<file path="config.mk">
export PLATFORM = asap7
export DESIGN_NAME = fpalu_result_scoreboard
export DESIGN_NICKNAME = d
export VERILOG_FILES = /design/src/rtl/fpalu_pkg.sv /design/src/rtl/fpalu_exp_fifo.sv /design/src/rtl/fpalu_result_scoreboard.sv
export SDC_FILE = /design/constraint.sdc
export NUM_CORES = 1
export LEC_CHECK = 0
export BUFFER_PORTS_ARGS = -buffer_cell BUFx2_ASAP7_75t_R
export CORE_UTILIZATION = 25
export CORNER = BC
export CTS_BUF_LIST = BUFx16f_ASAP7_75t_R
export DETAILED_ROUTE_END_ITERATION = 8
export HOLD_SLACK_MARGIN = 15.0
export RECOVER_POWER = 25
export SLEW_MARGIN = 20
export SYNTH_ARGS = -nofsm -noshare
export SYNTH_HDL_FRONTEND = slang
export SYNTH_HIERARCHICAL = 1
export SYNTH_MINIMUM_KEEP_SIZE = 0
export SYNTH_SLANG_ARGS = --single-unit
</file>
<file path="constraint.sdc">
# times in ps, capacitances in fF
create_clock -name clk -period 770 [get_ports clk]
set_input_delay 38.5 -clock clk [delete_from_list [all_inputs] [get_ports clk]]
set_output_delay 38.5 -clock clk [all_outputs]
set_load 1 [all_outputs]
</file>
<file path="src/rtl/fpalu_pkg.sv">
// Shared types for the FP ALU result scoreboard: FSM states, the queued expected-result entry and op encodings.
// The entry match helper is the single definition of pass/fail used by the comparator.
package fpalu_pkg;

    localparam int FP_W  = 32;
    localparam int IDX_W = 16;

    localparam logic OP_ADD = 1'b0;
    localparam logic OP_MUL = 1'b1;

    typedef enum logic [1:0] {
        IDLE  = 2'd0,
        RUN   = 2'd1,
        DRAIN = 2'd2,
        DONE  = 2'd3
    } state_e;

    typedef struct packed {
        logic [FP_W-1:0]  r;
        logic             ex;
        logic             op;
        logic [IDX_W-1:0] idx;
    } exp_entry_t;

    localparam int ENTRY_W = $bits(exp_entry_t);

    // A raised exception can make the result word meaningless, so mask_r lets it be ignored.
    function automatic logic entry_match(input exp_entry_t e, input logic [FP_W-1:0] r,
                                         input logic ex, input logic mask_r);
        return (ex == e.ex) && ((r == e.r) || (mask_r && e.ex));
    endfunction

endpackage

</file>
<file path="src/rtl/fpalu_exp_fifo.sv">
// Synchronous FIFO of expected-result entries; read data is the combinational head, write/read take effect next cycle.
// No internal backpressure: a push while full and a pop while empty are dropped, the caller watches full/empty.
module fpalu_exp_fifo #(
    parameter int DEPTH = 8,
    parameter int W     = 32
) (
    input  logic                     clk,
    input  logic                     reset,
    input  logic                     push_i,
    input  logic [W-1:0]             wdata_i,
    input  logic                     pop_i,
    output logic [W-1:0]             rdata_o,
    output logic                     full_o,
    output logic                     empty_o,
    output logic [$clog2(DEPTH):0]   count_o
);

    localparam int AW = $clog2(DEPTH);

    logic [AW:0]  wr_ptr_q, wr_ptr_d;
    logic [AW:0]  rd_ptr_q, rd_ptr_d;
    logic [W-1:0] mem_q [DEPTH];
    logic         do_push;
    logic         do_pop;

    // The extra pointer bit separates full from empty when the low bits coincide.
    assign empty_o = (wr_ptr_q == rd_ptr_q);
    assign full_o  = (wr_ptr_q[AW] != rd_ptr_q[AW]) && (wr_ptr_q[AW-1:0] == rd_ptr_q[AW-1:0]);
    assign count_o = wr_ptr_q - rd_ptr_q;
    assign rdata_o = mem_q[rd_ptr_q[AW-1:0]];

    always_comb begin
        do_push  = push_i && !full_o;
        do_pop   = pop_i && !empty_o;
        wr_ptr_d = wr_ptr_q + {{AW{1'b0}}, do_push};
        rd_ptr_d = rd_ptr_q + {{AW{1'b0}}, do_pop};
    end

    always_ff @(posedge clk) begin
        if (reset) begin
            wr_ptr_q <= '0;
            rd_ptr_q <= '0;
        end else begin
            wr_ptr_q <= wr_ptr_d;
            rd_ptr_q <= rd_ptr_d;
        end
    end

    always_ff @(posedge clk) begin
        if (do_push) begin
            mem_q[wr_ptr_q[AW-1:0]] <= wdata_i;
        end
    end

endmodule

</file>
<file path="src/rtl/fpalu_result_scoreboard.sv">
// Aligns reference-model results captured at issue with FP ALU outputs LATENCY cycles later, counts pass/fail, latches first failure.
// Stats update one cycle after the compare; never stalls the ALU, a full FIFO drops the issue and sets overflow.
module fpalu_result_scoreboard
    import fpalu_pkg::*;
#(
    parameter int LATENCY   = 3,
    parameter int DEPTH     = 8,
    parameter int CNT_W     = 16,
    parameter int EX_MASK_R = 1
) (
    input  logic              clk,
    input  logic              reset,
    input  logic              start,
    input  logic              issue_valid,
    input  logic              issue_op,
    input  logic [FP_W-1:0]   exp_r,
    input  logic              exp_ex,
    input  logic [FP_W-1:0]   act_r,
    input  logic              act_ex,
    input  logic              end_of_run,
    output logic              busy,
    output logic              done,
    output logic [CNT_W-1:0]  pass_count,
    output logic [CNT_W-1:0]  fail_count,
    output logic              first_fail_valid,
    output logic [CNT_W-1:0]  first_fail_index,
    output logic              first_fail_op,
    output logic [FP_W-1:0]   first_fail_act_r,
    output logic [FP_W-1:0]   first_fail_exp_r,
    output logic              overflow,
    output logic              protocol_err
);

    state_e                state_q;
    logic                  busy_q;
    logic                  done_q;
    logic [LATENCY-1:0]    sr_q, sr_d;
    logic [CNT_W-1:0]      idx_q;
    logic [CNT_W-1:0]      pass_q;
    logic [CNT_W-1:0]      fail_q;
    logic                  ff_vld_q;
    logic [CNT_W-1:0]      ff_idx_q;
    logic                  ff_op_q;
    logic [FP_W-1:0]       ff_act_r_q;
    logic [FP_W-1:0]       ff_exp_r_q;
    logic                  overflow_q;
    logic                  proto_q;

    logic                  in_run;
    logic                  issue_acc;
    logic                  cmp_vld;
    logic                  cmp_match;
    exp_entry_t            entry_in;
    exp_entry_t            head;
    logic [ENTRY_W-1:0]    fifo_rdata;
    logic                  fifo_full;
    logic                  fifo_empty;
    logic                  fifo_pop;
    logic [$clog2(DEPTH):0] fifo_count;

    always_comb begin
        in_run    = (state_q == RUN);
        issue_acc = in_run && issue_valid && !fifo_full;
        cmp_vld   = sr_q[LATENCY-1];
        fifo_pop  = cmp_vld && !fifo_empty;
        head      = exp_entry_t'(fifo_rdata);
        cmp_match = entry_match(head, act_r, act_ex, EX_MASK_R != 0);
        // The valid bit only enters with an accepted push, so a popped head always belongs to this compare.
        sr_d      = LATENCY'({sr_q, issue_acc});
        entry_in  = '{r: exp_r, ex: exp_ex, op: issue_op, idx: IDX_W'(idx_q)};
    end

    fpalu_exp_fifo #(
        .DEPTH (DEPTH),
        .W     (ENTRY_W)
    ) u_fifo (
        .clk     (clk),
        .reset   (reset),
        .push_i  (issue_acc),
        .wdata_i (entry_in),
        .pop_i   (fifo_pop),
        .rdata_o (fifo_rdata),
        .full_o  (fifo_full),
        .empty_o (fifo_empty),
        .count_o (fifo_count)
    );

    always_ff @(posedge clk) begin
        if (reset) begin
            state_q    <= IDLE;
            busy_q     <= 1'b0;
            done_q     <= 1'b0;
            sr_q       <= '0;
            idx_q      <= '0;
            pass_q     <= '0;
            fail_q     <= '0;
            ff_vld_q   <= 1'b0;
            ff_idx_q   <= '0;
            ff_op_q    <= 1'b0;
            ff_act_r_q <= '0;
            ff_exp_r_q <= '0;
            overflow_q <= 1'b0;
            proto_q    <= 1'b0;
        end else begin
            sr_q <= sr_d;

            if (issue_acc) begin
                idx_q <= idx_q + 1'b1;
            end
            if (in_run && issue_valid && fifo_full) begin
                overflow_q <= 1'b1;
            end

            if (cmp_vld) begin
                if (cmp_match) begin
                    if (pass_q != '1) pass_q <= pass_q + 1'b1;
                end else begin
                    if (fail_q != '1) fail_q <= fail_q + 1'b1;
                    if (!ff_vld_q) begin
                        ff_vld_q   <= 1'b1;
                        ff_idx_q   <= CNT_W'(head.idx);
                        ff_op_q    <= head.op;
                        ff_act_r_q <= act_r;
                        ff_exp_r_q <= head.r;
                    end
                end
            end

            case (state_q)
                IDLE, DONE: begin
                    if (start) begin
                        state_q    <= RUN;
                        busy_q     <= 1'b1;
                        done_q     <= 1'b0;
                        idx_q      <= '0;
                        pass_q     <= '0;
                        fail_q     <= '0;
                        ff_vld_q   <= 1'b0;
                        ff_idx_q   <= '0;
                        ff_op_q    <= 1'b0;
                        ff_act_r_q <= '0;
                        ff_exp_r_q <= '0;
                        overflow_q <= 1'b0;
                        proto_q    <= 1'b0;
                    end
                end
                RUN: begin
                    if (end_of_run) begin
                        state_q <= DRAIN;
                    end
                end
                DRAIN: begin
                    if ((sr_q == '0) && (fifo_count == '0)) begin
                        state_q <= DONE;
                        busy_q  <= 1'b0;
                        done_q  <= 1'b1;
                    end
                end
                default: begin
                    state_q <= IDLE;
                    busy_q  <= 1'b0;
                    done_q  <= 1'b0;
                end
            endcase

            // Placed after the start clear so an illegal issue in the start cycle is still recorded.
            if (issue_valid && !in_run) begin
                proto_q <= 1'b1;
            end
        end
    end

    assign busy             = busy_q;
    assign done             = done_q;
    assign pass_count       = pass_q;
    assign fail_count       = fail_q;
    assign first_fail_valid = ff_vld_q;
    assign first_fail_index = ff_idx_q;
    assign first_fail_op    = ff_op_q;
    assign first_fail_act_r = ff_act_r_q;
    assign first_fail_exp_r = ff_exp_r_q;
    assign overflow         = overflow_q;
    assign protocol_err     = proto_q;

endmodule

</file>
<file path="asap7_excerpts/config.mk">
# From asap7/config.mk (excerpt)
# A value set with ?= is a default, which the design's own settings replace.
export DONT_USE_CELLS          = *x1p*_ASAP7* *xp*_ASAP7*
export DONT_USE_CELLS          += SDF* ICG*
export IO_PLACER_H             ?= M4
export IO_PLACER_V             ?= M5
export MIN_ROUTING_LAYER       ?= M2
export MIN_CLK_ROUTING_LAYER   ?= M4
export MAX_ROUTING_LAYER       ?= M7
</file>
<file path="asap7_excerpts/tech.lef">
# From asap7/lef/asap7_tech_1x_201209.lef (excerpt)
LAYER M2
  TYPE ROUTING ;
  DIRECTION HORIZONTAL ;
  WIDTH 0.018 ;
  PITCH 0.045 0.036 ;
END M2
LAYER M3
  TYPE ROUTING ;
  DIRECTION VERTICAL ;
  PITCH 0.036 ;
  WIDTH 0.018 ;
END M3
LAYER M4
  TYPE ROUTING ;
  DIRECTION HORIZONTAL ;
  PITCH 0.048 ;
  WIDTH 0.024 ;
END M4
LAYER M5
  TYPE ROUTING ;
  DIRECTION VERTICAL ;
  PITCH 0.048 ;
  WIDTH 0.024 ;
END M5
LAYER M6
  TYPE ROUTING ;
  DIRECTION HORIZONTAL ;
  PITCH 0.064 ;
  WIDTH 0.032 ;
END M6
LAYER M7
  TYPE ROUTING ;
  DIRECTION VERTICAL ;
  PITCH 0.064 ;
  WIDTH 0.032 ;
  TYPE ROUTING ;
  DIRECTION VERTICAL ;
END M7
# From asap7/lef/asap7sc7p5t_28_R_1x_220121a.lef (excerpt)
SITE asap7sc7p5t
  CLASS CORE ;
  SIZE 0.054 BY 0.270 ;
END asap7sc7p5t
</file>
<file path="asap7_excerpts/setRC.tcl">
# From asap7/setRC.tcl (excerpt)
# kohm/um and fF/um, for estimates until the routed wires are extracted.
set_layer_rc -layer M2 -resistance 4.62311E-02 -capacitance 1.84542E-01
set_layer_rc -layer M3 -resistance 3.63251E-02 -capacitance 1.53955E-01
set_layer_rc -layer M4 -resistance 2.03083E-02 -capacitance 1.89434E-01
set_layer_rc -layer M5 -resistance 1.93005E-02 -capacitance 1.71593E-01
set_layer_rc -layer M6 -resistance 1.18619E-02 -capacitance 1.76146E-01
set_layer_rc -layer M7 -resistance 1.25311E-02 -capacitance 1.47030E-01
set_wire_rc -signal -resistance 3.23151E-02 -capacitance 1.73323E-01
set_wire_rc -clock -resistance 5.13971E-02 -capacitance 1.44549E-01
</file>
<file path="asap7_excerpts/cells.lib">
/* Excerpt of the cell library that the flow read, with its values unchanged. It holds, for a
   selection of cell families, the type with the most total area after synthesis (run 1). It also
   covers part of the worst setup path after synthesis (run 1). Delay tables are given for some arcs
   of that path, cut to the rows and columns near its slews and loads. Units and nominal conditions,
   the same in each file, are given once. Everything else is left out. */
/* asap7/lib/NLDM/asap7sc7p5t_AO_RVT_FF_nldm_211120.lib.gz */
library (asap7sc7p5t_AO_RVT_FF_nldm_211120) {
  delay_model : table_lookup;
  capacitive_load_unit (1,ff);
  leakage_power_unit : "1pW";
  time_unit : "1ps";
  voltage_unit : "1V";
  input_threshold_pct_fall : 50;
  input_threshold_pct_rise : 50;
  nom_temperature : 0;
  nom_voltage : 0.77;
  output_threshold_pct_fall : 50;
  output_threshold_pct_rise : 50;
  slew_lower_threshold_pct_fall : 10;
  slew_lower_threshold_pct_rise : 10;
  slew_upper_threshold_pct_fall : 90;
  slew_upper_threshold_pct_rise : 90;
  operating_conditions (PVT_0P77V_0C) {
    process : 1;
    temperature : 0;
    voltage : 0.77;
  }
  cell (AO21x1_ASAP7_75t_R) {
    area : 0.08748;
    leakage_power () {
      value : 82.0151;
    }
    pin (Y) {
      direction : output;
      function : "(A1 * A2) + (B)";
    }
    pin (A1) {
      direction : input;
      capacitance : 0.620008;
    }
    pin (A2) {
      direction : input;
      capacitance : 0.634173;
    }
    pin (B) {
      direction : input;
      capacitance : 0.634463;
    }
  }
}
/* asap7/lib/NLDM/asap7sc7p5t_INVBUF_RVT_FF_nldm_220122.lib.gz */
library (asap7sc7p5t_INVBUF_RVT_FF_nldm_211120) {
  lu_table_template (delay_template_7x7_x1) {
    variable_1 : input_net_transition;
    variable_2 : total_output_net_capacitance;
  }
  cell (BUFx2_ASAP7_75t_R) {
    area : 0.0729;
    pin (Y) {
      direction : output;
      function : "A";
      timing () {
        related_pin : "A";
        timing_sense : positive_unate;
        timing_type : combinational;
        cell_fall (delay_template_7x7_x1) {
          index_1 ("10, 20, 40, 80");
          index_2 ("2.88, 5.76, 11.52");
          values ( \
            "17.2451, 21.0313, 27.9712", \
            "20.3794, 24.1683, 31.066", \
            "25.2633, 29.1814, 36.1697", \
            "32.0679, 36.0939, 43.2757" \
          );
        }
      }
    }
    pin (A) {
      direction : input;
      capacitance : 0.577042;
    }
  }
  cell (INVx1_ASAP7_75t_R) {
    area : 0.04374;
    leakage_power () {
      value : 32.6162;
    }
    pin (Y) {
      direction : output;
      function : "!A";
    }
    pin (A) {
      direction : input;
      capacitance : 0.683716;
    }
  }
}
/* asap7/lib/NLDM/asap7sc7p5t_OA_RVT_FF_nldm_211120.lib.gz */
library (asap7sc7p5t_OA_RVT_FF_nldm_211120) {
  lu_table_template (delay_template_7x7_x1) {
    variable_1 : input_net_transition;
    variable_2 : total_output_net_capacitance;
  }
  cell (OA211x2_ASAP7_75t_R) {
    area : 0.11664;
    leakage_power () {
      value : 109.87;
    }
    pin (Y) {
      direction : output;
      function : "(A1 * B * C) + (A2 * B * C)";
    }
    pin (A1) {
      direction : input;
      capacitance : 0.541166;
    }
    pin (A2) {
      direction : input;
      capacitance : 0.570419;
    }
    pin (B) {
      direction : input;
      capacitance : 0.437017;
    }
    pin (C) {
      direction : input;
      capacitance : 0.447261;
    }
  }
  cell (OAI21x1_ASAP7_75t_R) {
    area : 0.11664;
    pin (Y) {
      direction : output;
      function : "(!A1 * !A2) + (!B)";
      timing () {
        related_pin : "A1";
        timing_sense : negative_unate;
        timing_type : combinational;
        cell_rise (delay_template_7x7_x1) {
          index_1 ("10, 20");
          index_2 ("5.76, 11.52");
          values ( \
            "22.0504, 36.7651", \
            "25.3339, 39.8842" \
          );
        }
      }
    }
    pin (A1) {
      direction : input;
      capacitance : 1.23921;
    }
    pin (A2) {
      direction : input;
      capacitance : 1.07892;
    }
    pin (B) {
      direction : input;
      capacitance : 1.37889;
    }
  }
}
/* asap7/lib/NLDM/asap7sc7p5t_SIMPLE_RVT_FF_nldm_211120.lib.gz */
library (asap7sc7p5t_SIMPLE_RVT_FF_nldm_250407) {
  lu_table_template (delay_template_7x7) {
    variable_1 : input_net_transition;
    variable_2 : total_output_net_capacitance;
  }
  cell (AND3x1_ASAP7_75t_R) {
    area : 0.08748;
    cell_leakage_power : 64.4823;
    leakage_power () {
      value : 64.4823;
    }
    pin (Y) {
      direction : output;
      function : "(A * B * C)";
      timing () {
        related_pin : "C";
        timing_sense : positive_unate;
        timing_type : combinational;
        cell_rise (delay_template_7x7) {
          index_1 ("20, 40");
          index_2 ("0.72, 1.44");
          values ( \
            "19.0026, 21.6116", \
            "20.7297, 23.4116" \
          );
        }
      }
    }
    pin (A) {
      direction : input;
      capacitance : 0.653322;
    }
    pin (B) {
      direction : input;
      capacitance : 0.612447;
    }
    pin (C) {
      direction : input;
      capacitance : 0.645417;
    }
  }
  cell (OR2x2_ASAP7_75t_R) {
    area : 0.08748;
    pin (Y) {
      direction : output;
      function : "(A) + (B)";
      timing () {
        related_pin : "A";
        timing_sense : positive_unate;
        timing_type : combinational;
        cell_rise (delay_template_7x7) {
          index_1 ("5, 10");
          index_2 ("1.44, 2.88");
          values ( \
            "14.2837, 16.639", \
            "15.8444, 18.1936" \
          );
        }
      }
    }
    pin (A) {
      direction : input;
      capacitance : 0.574119;
    }
    pin (B) {
      direction : input;
      capacitance : 0.572042;
    }
  }
}
/* asap7/lib/NLDM/asap7sc7p5t_SEQ_RVT_FF_nldm_220123.lib */
library (asap7sc7p5t_SEQ_RVT_FF_nldm_220123) {
  cell (DFFHQNx1_ASAP7_75t_R) {
    area : 0.2916;
    leakage_power () {
      value : 150.698;
    }
    pin (QN) {
      direction : output;
      function : "IQN";
    }
    pin (CLK) {
      direction : input;
      capacitance : 0.52201;
    }
    pin (D) {
      direction : input;
      capacitance : 0.62135;
    }
    ff (IQN,IQNN) {
      clocked_on : "CLK";
      next_state : "!D";
    }
  }
}
</file>
Cells and area after synthesis (run 1), for the excerpt's cell types --
Cells by type:
- DFFHQNx1 | count 547, area of all instances 159.505 um2
- AO21x1 | count 463, area of all instances 40.503 um2
- AND3x1 | count 326, area of all instances 28.518 um2
- OA211x2 | count 154, area of all instances 17.963 um2
- INVx1 | count 368, area of all instances 16.096 um2
- BUFx2 | count 206, area of all instances 15.017 um2
- OR2x2 | count 83, area of all instances 7.261 um2
- OAI21x1 | count 18, area of all instances 2.100 um2
- other types (26) | count 892, area of all instances 91.504 um2
- all cells | count 3057, area of all instances 378.468 um2

Worst setup path after synthesis (run 1), arc by arc --
Ideal clock, no wire load.
Start of the path: path kind reg2reg, launch clock arrival 0.0 ps
Arcs:
- DFFHQNx1 | pins CLK -> QN, edge in and out rise -> fall, slew at the input 0.0 ps, load 0.58 fF, arc delay 30.0 ps
- BUFx2 | pins A -> Y, edge in and out fall -> fall, slew at the input 12.0 ps, load 4.54 fF, arc delay 20.0 ps
- BUFx2 | pins A -> Y, edge in and out fall -> fall, slew at the input 14.4 ps, load 5.77 fF, arc delay 22.4 ps
- BUFx2 | pins A -> Y, edge in and out fall -> fall, slew at the input 17.4 ps, load 8.18 fF, arc delay 26.2 ps
- BUFx2 | pins A -> Y, edge in and out fall -> fall, slew at the input 23.2 ps, load 6.25 fF, arc delay 25.6 ps
- AO21x1 | pins A2 -> Y, edge in and out fall -> fall, slew at the input 18.7 ps, load 0.63 fF, arc delay 16.9 ps
- AO21x1 | pins A2 -> Y, edge in and out fall -> fall, slew at the input 7.0 ps, load 0.65 fF, arc delay 13.8 ps
- OA21x2 | pins A2 -> Y, edge in and out fall -> fall, slew at the input 7.1 ps, load 1.73 fF, arc delay 18.0 ps
- XOR2x2 | pins B -> Y, edge in and out fall -> fall, slew at the input 8.9 ps, load 0.63 fF, arc delay 18.3 ps
- OR4x1 | pins D -> Y, edge in and out fall -> fall, slew at the input 6.6 ps, load 0.57 fF, arc delay 25.1 ps
- OR5x1 | pins A -> Y, edge in and out fall -> fall, slew at the input 9.1 ps, load 0.63 fF, arc delay 25.2 ps
- OR4x1 | pins D -> Y, edge in and out fall -> fall, slew at the input 10.8 ps, load 1.84 fF, arc delay 30.6 ps
- OAI21x1 | pins A1 -> Y, edge in and out fall -> rise, slew at the input 15.7 ps, load 6.38 fF, arc delay 25.5 ps
- OR2x2 | pins B -> Y, edge in and out rise -> rise, slew at the input 42.7 ps, load 0.58 fF, arc delay 20.6 ps
- BUFx2 | pins A -> Y, edge in and out rise -> rise, slew at the input 6.6 ps, load 5.25 fF, arc delay 19.0 ps
- BUFx2 | pins A -> Y, edge in and out rise -> rise, slew at the input 18.5 ps, load 6.45 fF, arc delay 24.0 ps
- AND3x1 | pins C -> Y, edge in and out rise -> rise, slew at the input 22.2 ps, load 0.56 fF, arc delay 18.6 ps
- OR2x2 | pins A -> Y, edge in and out rise -> rise, slew at the input 8.5 ps, load 0.62 fF, arc delay 14.0 ps
End of the path: data arrival time 393.9 ps, required time 755.0 ps, slack 361.1 ps

==> results of run 1 <==
## registers in the layout, indices dropped and copies added (netlist names)
register,count
u_fifo/mem_q,400
first_fail_act_r,32
first_fail_exp_r,32
fail_count,16
first_fail_index,16
idx_q,16
pass_count,16
u_fifo/rd_ptr_q,4
u_fifo/wr_ptr_q,4
sr_q,3
state_q,2
busy,1
done,1
first_fail_op,1
first_fail_valid,1
overflow,1
protocol_err,1
## how the worst max path moves through the flow
stage                             startpoint                               to  cells past startpoint
6_report       u_fifo/rd_ptr_q[1]$_SDFF_PP0_  first_fail_act_r[20]$_SDFF_PP0_                     15
5_1_grt        u_fifo/rd_ptr_q[1]$_SDFF_PP0_  first_fail_act_r[20]$_SDFF_PP0_                     15
4_1_cts        u_fifo/rd_ptr_q[1]$_SDFF_PP0_  first_fail_act_r[18]$_SDFF_PP0_                     15
3_5_place_dp   u_fifo/rd_ptr_q[1]$_SDFF_PP0_  first_fail_act_r[30]$_SDFF_PP0_                     14
3_3_place_gp   u_fifo/rd_ptr_q[1]$_SDFF_PP0_  first_fail_exp_r[30]$_SDFF_PP0_                     14
2_1_floorplan  u_fifo/rd_ptr_q[1]$_SDFF_PP0_  first_fail_act_r[10]$_SDFF_PP0_                     17
## cells by family (layout without fill, tap and decap cells)
family,after synthesis,after routing,synth area share
and+or+nand+nor,877,877,0.2063
adders and majority gates,2,2,0.001079
buffers and inverters,629,886,0.09681
AOI/OAI and AO/OA,960,960,0.2565
DFF,547,547,0.4215
xor gates and xnor gates,42,42,0.01788
## stage by stage
stage | cells | cell area [um^2] | hold slack, ps | utilization
after floorplan | 3057 | 378.5 | 33.23 | -
after global placement | 3382 | 386.4 | 36.23 | 0.2574
after detailed placement | 3382 | 386.4 | 36.52 | 0.2574
after CTS | 3669 | 414.2 | 15.10 | 0.2759
after global routing | 3672 | 415.0 | 17.16 | 0.2764
final | 3672 | 415.0 | 22.81 | 0.2764
## layer usage
| metal | wire (um) | vias up | track usage |
|---|---|---|---|
| M1 | - | 10740 | - |
| M2 | 4183 | 15780 | 0.1741 |
| M3 | 4826 | 1574 | 0.1413 |
| M4 | 978 | 113 | 0.01532 |
| M5 | 186 | 0 | 0.01005 |
| M6 | 0 | 0 | 0 |
| M7 | 0 | - | 0 |
## power by group through the flow
stage	clock, mW	sequential (mW)	combinational [mW]
detailed placement	0	1.37	0.385
global placement	0	1.37	0.383
global route	0.778	1.34	0.444
floorplan	0	1.36	0.334
finish	0.742	1.33	0.425
CTS	0.747	1.33	0.424
## cells in the final DEF, fill, tap and decap left out, types with 27 or more instances in the layout
cell type,netlist,routed
AO21x1,463,463
OA211x2,154,154
OR2x2,83,83
OR3x1,148,148
AND3x1,326,326
DFFHQNx1,547,545
INVx1,368,374
BUFx2,206,429
NAND2x1,182,183
OR4x1,29,28
XOR2x2,27,27
AOI21x1,205,205
BUFx16f,0,32
OA21x2,111,111
NOR2x1,62,60
## worst max-delay path, stage by stage (launching register included)
cell	delay (ps)
DFFHQNx3	90
BUFx6f	52
NAND2x1	17
OA211x2	21
AO21x1	12
OA21x2	18
XOR2x2	20
OR4x1	22
OR5x1	28
OR4x1	35
OAI21x1	54
NOR2x2	57
BUFx6f	36
AND3x1	30
BUFx2	14
OR2x2	15
## final cells by class
type                       instances  share of cell area
multi-input combinational       1881              0.4397
sequential                       547              0.3845
timing repair buffer             465             0.08605
inverter                         371             0.03921
tap                              358             0.02516
clock buffer                      29             0.02242
clock inverter                    21            0.002987
==> impl_metrics.json, run 1 <==
{
  "rr_endpoint": "first_fail_act_r[20]$_SDFF_PP0_",
  "yosys.cell_types.count": 34,
  "die_w_um": 40.91,
  "ys_ff_latch": 547,
  "area_growth_pct": 9.642,
  "grt_pass1_wl_um": 14650,
  "worstSetupEndpointType": "flop",
  "seqPwrFrac": 0.533,
  "syn_avg_cell_area_um2": 0.1238,
  "switching_share": 0.2610,
  "num_rows": 143,
  "boundaryPins": 190,
  "start_kind": "flop",
  "initial_utilization": 0.2521,
  "first_pass_iters": 4,
  "syn_area_um2": 378.5,
  "synthArstFlopShare": 0,
  "multi_input_area_um2": 182.5,
  "drive_above_1_share": 0.2812,
  "hold_start": "act_r[17]",
  "arrival_ps": 697,
  "num-fill-cells": 6604,
  "cts_root_buf": "BUFx16f",
  "hold_path_class": "input port to flop",
  "ir_drop_mv": 2.489,
  "drtIter0Drc": 706,
  "tns_ps": 0,
  "dieHeight_um": 40.91,
  "rsz0062_at_grt": "false",
  "intPower_mw": 1.847,
  "synthFlopType": "DFFHQNx1",
  "via_per_inst": 7.681,
  "p_comb_frac": 0.170,
  "dp_hpwl_um": 5814,
  "min_period_ps": 636.0,
  "r2r-start": "u_fifo/rd_ptr_q[1]$_SDFF_PP0_",
  "grt_overflow": 0,
  "p_leak_nw": 278.6,
  "cts_buffer_depth": 3,
  "slew_violations": 103,
  "syn-num-nets": 3131,
  "hold_viol_final": 0,
  "crit_required_ps": 831,
  "clockPowerShare": 0.297,
  "pwr_density_cell_nw_per_um2": 6023,
  "netlist.area_leader.share": 0.4215,
  "seq_area_um2": 159.5,
  "antenna_left": 0,
  "hold-path-endpoint": "first_fail_act_r[17]$_SDFF_PP0_",
  "htree_num_levels": 1,
  "port_buffers": 189,
  "synth_most_common_cell": "DFFHQNx1",
  "core_region_area_um2": 1501,
  "r2r_setup_slack_ps": 134,
  "place_congestion": 0.5348,
  "setup_violations": 0,
  "fin_crit_sh": 0.8259,
  "clock_latency_ps": 71,
  "rr_worst_depth": 15,
  "diodes": 0,
  "slew_headroom": -0.2327,
  "synth_top_cells_by_count": "DFFHQNx1, AO21x1, INVx1",
  "vias": 28200,
  "track_usage": 0.07024,
  "yosysTopAreaCell": "DFFHQNx1",
  "clock.fmax_mhz": 1572,
  "cts_setup_buffers": 0,
  "cts.repair.resized": 0,
  "yosysWarnings": 33,
  "violations": "max-capacitance violations, max-slew violations",
  "grt_start_max_net_pins": 115,
  "tightest_slew_ps": 394.4,
  "clock-sinks": 547,
  "hold_depth": 5,
  "crit_type": "flop to flop",
  "synth_cells": 3057,
  "wl_per_cell_um": 2.771,
  "fin_skew_ps": 10.64,
  "drt-total-wl_um": 10180,
  "drc": 0,
  "dieArea_um2": 1673,
  "clkTransAtPathRegs_ps": 14,
  "grt_pass1_vias": 23960,
  "cts_tree": "done",
  "finalPower_mw": 2.499,
  "timing.final.ws_setup_ps": 134.0,
  "status": "finished, violations left",
  "drv_cap": 2,
  "nets": 3368,
  "ys_seq_area_frac": 0.4215,
  "synth_area_leaders": "DFFHQNx1, AO21x1, AND3x1, AOI21x1, OA211x2",
  "cp_max_fo": 67,
  "cts_inserted_buffers": 28,
  "preCtsSetupSlack_ps": 188.9,
  "p_switching_mw": 0.6524,
  "postCtsHoldBufs": 237
}
Note: power is estimated with default switching activity, not from simulation.
==> inputs of run 2 (changes only) <==
clock period = 620 ps   (was 770 ps; I/O delays follow)
==> run 2 against run 1 <==
The run now ends clean. Worst setup slack got worse by 80 ps. Highest routed layer unchanged. Clock-buffer cell count is 7 higher. Core utilization is 0.47 points higher. Via count is 0.92% higher.
==> impl_metrics.json, run 2 (synthesis gave the netlist of run 1 again) <==
{
  "status": "finished, final reports clean",
  "hold_path_class": "input port to flop",
  "largest_reg_flops": 400,
  "dieArea_um2": 1673,
  "slew_violations": 0,
  "finalPower_mw": 3.249,
  "tns_ps": 0,
  "setup_violations": 0,
  "track_usage": 0.06946,
  "htree_num_levels": 1,
  "worstSetupEndpointType": "flop",
  "final_area_um2": 422.1,
  "cp_cell_sequence": "BUFx3 > NOR2x1 > AO21x1 > AO21x1 > OA21x2 > XOR2x2 > OR5x1 > OR4x1 > OAI21x1 > BUFx3 > NOR2x2 > BUFx6f > AND3x1 > BUFx2 > OR2x2",
  "cpMaxStageDelayCell": "DFFHQNx1",
  "grt_start_max_net_pins": 121,
  "diodes": 0,
  "p_leak_nw": 285.6,
  "area_growth_pct": 11.52,
  "drive_above_1_share": 0.2922,
  "boundaryPins": 190,
  "grt_pass1_wl_um": 14660,
  "pwr_density_cell_nw_per_um2": 7699,
  "grt_pass1_vias": 24630,
  "critical-path-top-delay-family": "simple AND/OR/NAND/NOR gates",
  "initial_utilization": 0.2521,
  "crit_type": "flop to flop",
  "core_region_area_um2": 1501,
  "slew_headroom": 0.1896,
  "stdcell_count": 3722,
  "start_kind": "flop",
  "cp.buffers_inverters": 4,
  "antenna_left": 0,
  "fin_crit_sh": 0.9125,
  "final_core_util": 0.2812,
  "tightest_slew_ps": 259.3,
  "grt_overflow": 0,
  "die_w_um": 40.91,
  "crit_required_ps": 681,
  "hold_viol_final": 0,
  "num_rows": 143,
  "cts_root_buf": "BUFx16f",
  "drc": 0,
  "max_stage_delay_ps": 120,
  "clock-sinks": 547,
  "cp_max_fo": 59,
  "cts.repair.resized": 0,
  "worst_hold_slack_ps": 24.15,
  "clock.fmax_mhz": 1768,
  "layout_common_cells": "DFFHQNx1, AO21x1, BUFx2",
  "drt-total-wl_um": 10090,
  "r2r_setup_slack_ps": 54,
  "cts_buffer_depth": 3,
  "first_pass_iters": 4,
  "via_per_inst": 7.647,
  "rsz0062_at_grt": "false",
  "fin_skew_ps": 9.615,
  "place_congestion": 0.5598,
  "dp.cells": 3401,
  "cts_inserted_buffers": 30,
  "dp_hpwl_um": 6098,
  "nets": 3415,
  "timing.final.ws_setup_ps": 54.23,
  "min_period_ps": 565.8,
  "clock_latency_ps": 69,
  "drv_cap": 0,
  "placed_area_um2": 388.6,
  "arrival_ps": 627,
  "dieHeight_um": 40.91,
  "vias": 28460,
  "wl_per_cell_um": 2.710,
  "final_common_cell": "DFFHQNx1",
  "preCtsSetupSlack_ps": 145.5,
  "port_buffers": 189,
  "clkTransAtPathRegs_ps": 15,
  "ir_drop_mv": 3.704,
  "cts_tree": "done",
  "drtIter0Drc": 709,
  "cts_setup_buffers": 0
}
==> run 2: changes by cell type in the layout (fill, tap and decap cells not counted), moves of 2 or more <==
cell     change
BUFx2       +28
BUFx3       +10
BUFx16f      +7
BUFx6f       +7
INVx2        -3
INVx3        -2
NAND2x1      -2
NAND2x2      +2
==> run 2: cell type report <==
type                       count  area (um^2)
clock buffer                  36        11.55
tap                          358        10.44
fill                        6683         1079
inverter                     371        16.26
clock inverter                19        2.114
timing repair buffer         510        39.64
sequential                   547        159.5
multi-input combinational   1881        182.6
==> run 2: layer usage <==
metal / up-vias / wire, um / share of wire / GRT usage
M1: 10840 / - / - / -
M2: 15920 / 4227 / 0.42 / 0.1763
M3: 1582 / 4658 / 0.46 / 0.1354
M4: 125 / 988 / 0.098 / 0.01630
M5: 0 / 211 / 0.021 / 0.009981
M6: 0 / 0 / 0 / 0
M7: - / 0 / 0 / 0
==> run 2: final timing paths <==
check | start | to | cells after the start
setup reg to reg | u_fifo/rd_ptr_q[1]$_SDFF_PP0_ | first_fail_act_r[20]$_SDFF_PP0_ | 15
hold reg to reg | sr_q[1]$_SDFF_PP0_ | sr_q[2]$_SDFF_PP0_ | 1
hold / removal | exp_r[21] | u_fifo/mem_q[2][39]$_DFFE_PP_ | 5
setup / recovery | u_fifo/rd_ptr_q[1]$_SDFF_PP0_ | first_fail_act_r[20]$_SDFF_PP0_ | 15
==> run 2: power breakdown <==
part | switching [mW] | leakage (nW) | internal (mW)
Clock | 0.515 | 12.9 | 0.547
Combinational | 0.233 | 189 | 0.299
Sequential | 0.0983 | 83.3 | 1.56
==> run 2: worst reg2reg max path: stages (launching register included) <==
cell and delay [ps]:
DFFHQNx1 120, BUFx3 70, NOR2x1 56, AO21x1 19
AO21x1 15, OA21x2 21, XOR2x2 21, OR5x1 35
OR4x1 34, OAI21x1 14, BUFx3 28, NOR2x2 14
BUFx6f 19, AND3x1 66, BUFx2 13, OR2x2 15
==> run 2: what timing repair did <==
| action | CTS | global route |
|---|---|---|
| endpoints found under the setup margin | 0 | 0 |
| hold endpoints to repair | 321 | 0 |
| hold buffers | 263 | 0 |
==> inputs of run 3 (changes only) <==
clock period = 550 ps   (was 620 ps; I/O delays follow)
==> run 3 against run 2 <==
Combinational power rose by 13%. Non-clock buffer count increased by 46. Register-to-register slack got worse by 9 ps. Total power increased by 9.6%. Sequential power grew 13%. Sequential share of layout area is 0.12 points lower. Flip-flop and latch count unchanged.
==> impl_metrics.json, run 3 (synthesis gave the netlist of run 1 again) <==
{
  "status": "finished, final reports clean",
  "clock_latency_ps": 69,
  "pwr_density_cell_nw_per_um2": 8408,
  "cpMaxStageDelayCell": "DFFHQNx1",
  "num-fill-cells": 6695,
  "hold_viol_final": 0,
  "boundaryPins": 190,
  "fin_skew_ps": 7.928,
  "via_per_inst": 7.484,
  "max_stage_delay_ps": 67,
  "crit_required_ps": 611,
  "nets": 3460,
  "clock-sinks": 547,
  "diodes": 0,
  "setup_violations": 0,
  "slew_violations": 0,
  "crit_end": "first_fail_act_r[21]$_SDFF_PP0_",
  "place_congestion": 0.5514,
  "port_buffers": 189,
  "track_usage": 0.06957,
  "clock.fmax_mhz": 1982,
  "arrival_ps": 565,
  "worst-path-stages": 17,
  "r2r_setup_slack_ps": 45,
  "drv_cap": 0,
  "cp_max_fo": 59,
  "finalPower_mw": 3.560,
  "dieHeight_um": 40.91,
  "core_region_area_um2": 1501,
  "slew_headroom": 0.2455,
  "critical-path-top-delay-family": "buffers and inverters",
  "hold_path_class": "input port to flop",
  "grt_start_max_net_pins": 100,
  "grt_overflow": 0,
  "final_core_util": 0.2821,
  "tightest_slew_ps": 241.5,
  "initial_utilization": 0.2521,
  "drtIter0Drc": 709,
  "cts_inserted_buffers": 29,
  "cp.buffers_inverters": 6,
  "min_period_ps": 504.5,
  "grt_pass1_wl_um": 14670,
  "area_growth_pct": 11.87,
  "worstSetupEndpointType": "flop",
  "fin_crit_sh": 0.9173,
  "drt-total-wl_um": 10070,
  "clkTransAtPathRegs_ps": 14,
  "first_pass_iters": 5,
  "antenna_left": 0,
  "crit_top_cell": "BUFx2",
  "cts.repair.resized": 0,
  "cts_root_buf": "BUFx16f",
  "drive_above_1_share": 0.3006,
  "layout_common_cells": "DFFHQNx1, BUFx2, AO21x1",
  "htree_num_levels": 1,
  "r2r-start": "u_fifo/rd_ptr_q[0]$_SDFF_PP0_",
  "crit_type": "flop to flop",
  "die_w_um": 40.91,
  "drc": 0,
  "rsz0062_at_grt": "false",
  "cts_buffer_depth": 3,
  "cts_tree": "done",
  "p_leak_nw": 286.6,
  "grt_pass1_vias": 24710,
  "vias": 28180,
  "dp_hpwl_um": 6255,
  "ir_drop_mv": 4.199,
  "startpoint": "u_fifo/rd_ptr_q[0]$_SDFF_PP0_",
  "wl_per_cell_um": 2.673,
  "largest_reg_flops": 400,
  "dieArea_um2": 1673,
  "start_kind": "flop",
  "rr_endpoint": "first_fail_act_r[21]$_SDFF_PP0_",
  "num_rows": 143,
  "cp_cell_sequence": "INVx2 > BUFx2 > BUFx6f > OA211x2 > AO21x1 > OA21x2 > XOR2x2 > OR4x1 > OR5x1 > OR4x1 > OAI21x1 > NOR2x2 > BUFx6f > AND3x1 > BUFx2 > OR2x2 > BUFx2",
  "tns_ps": 0,
  "final_common_cell": "DFFHQNx1",
  "rr_worst_depth": 17
}
==> run 3: repair_timing <==
action / 4_1_cts / 5_1_grt
hold buffers: 303 / 0
setup buffers: 0 / 0
endpoints found under the hold margin: 325 / 0
==> run 3: cell type report <==
class                      instances  area [um^2]  share of cell area
timing repair buffer             556        42.95              0.1014
clock buffer                      32        10.26             0.02424
inverter                         371        16.26             0.03840
clock inverter                    20        1.385            0.003271
multi-input combinational       1881        182.6              0.4312
tap                              358        10.44             0.02466
sequential                       547        159.5              0.3768
==> run 3: power by group <==
part | switching, mW | internal [mW]
logic | 0.267 | 0.335
clock network | 0.548 | 0.544
registers | 0.111 | 1.76
==> run 3: worst min path at each step <==
stage	startpoint	to	slack, ps	depth (start not counted)
after CTS	act_r[16]	first_fail_act_r[16]$_SDFF_PP0_	15	6
after floorplan	reset	u_fifo/wr_ptr_q[2]$_SDFF_PP0_	22	1
after detailed placement	sr_q[0]$_SDFF_PP0_	sr_q[1]$_SDFF_PP0_	37	1
after global placement	sr_q[0]$_SDFF_PP0_	sr_q[1]$_SDFF_PP0_	36	1
after global routing	act_r[16]	first_fail_act_r[16]$_SDFF_PP0_	19	6
final	act_r[16]	first_fail_act_r[16]$_SDFF_PP0_	24	6
==> run 3: worst register-to-register path, stage by stage, from the launching register on <==
cell and delay, ps:
DFFHQNx1 67, INVx2 29, BUFx2 37, BUFx6f 29
OA211x2 40, AO21x1 16, OA21x2 19, XOR2x2 19
OR4x1 24, OR5x1 27, OR4x1 33, OAI21x1 20
NOR2x2 22, BUFx6f 29, AND3x1 48, BUFx2 13
OR2x2 15, BUFx2 13
==> run 3: per-layer routing <==
layer	GRT usage	share of wire	wire (um)	vias to the layer above
M1	-	-	-	10930
M2	0.1756	0.42	4252	15620
M3	0.1357	0.46	4621	1506
M4	0.01546	0.093	941	122
M5	0.01196	0.025	249	0
M6	0	0	0	0
M7	0	0	0	-
==> run 3: through the flow <==
step,setup WS (ps),instances,hold WS (ps),area (um^2)
after floorplan,141.1,3057,22.23,378.5
after global placement,108.6,3410,36.14,390.0
final,45.47,3765,24.23,423.4
after detailed placement,105.1,3410,36.95,390.0
after global routing,30.64,3765,19.37,423.4
after CTS,85.68,3765,15.20,423.8
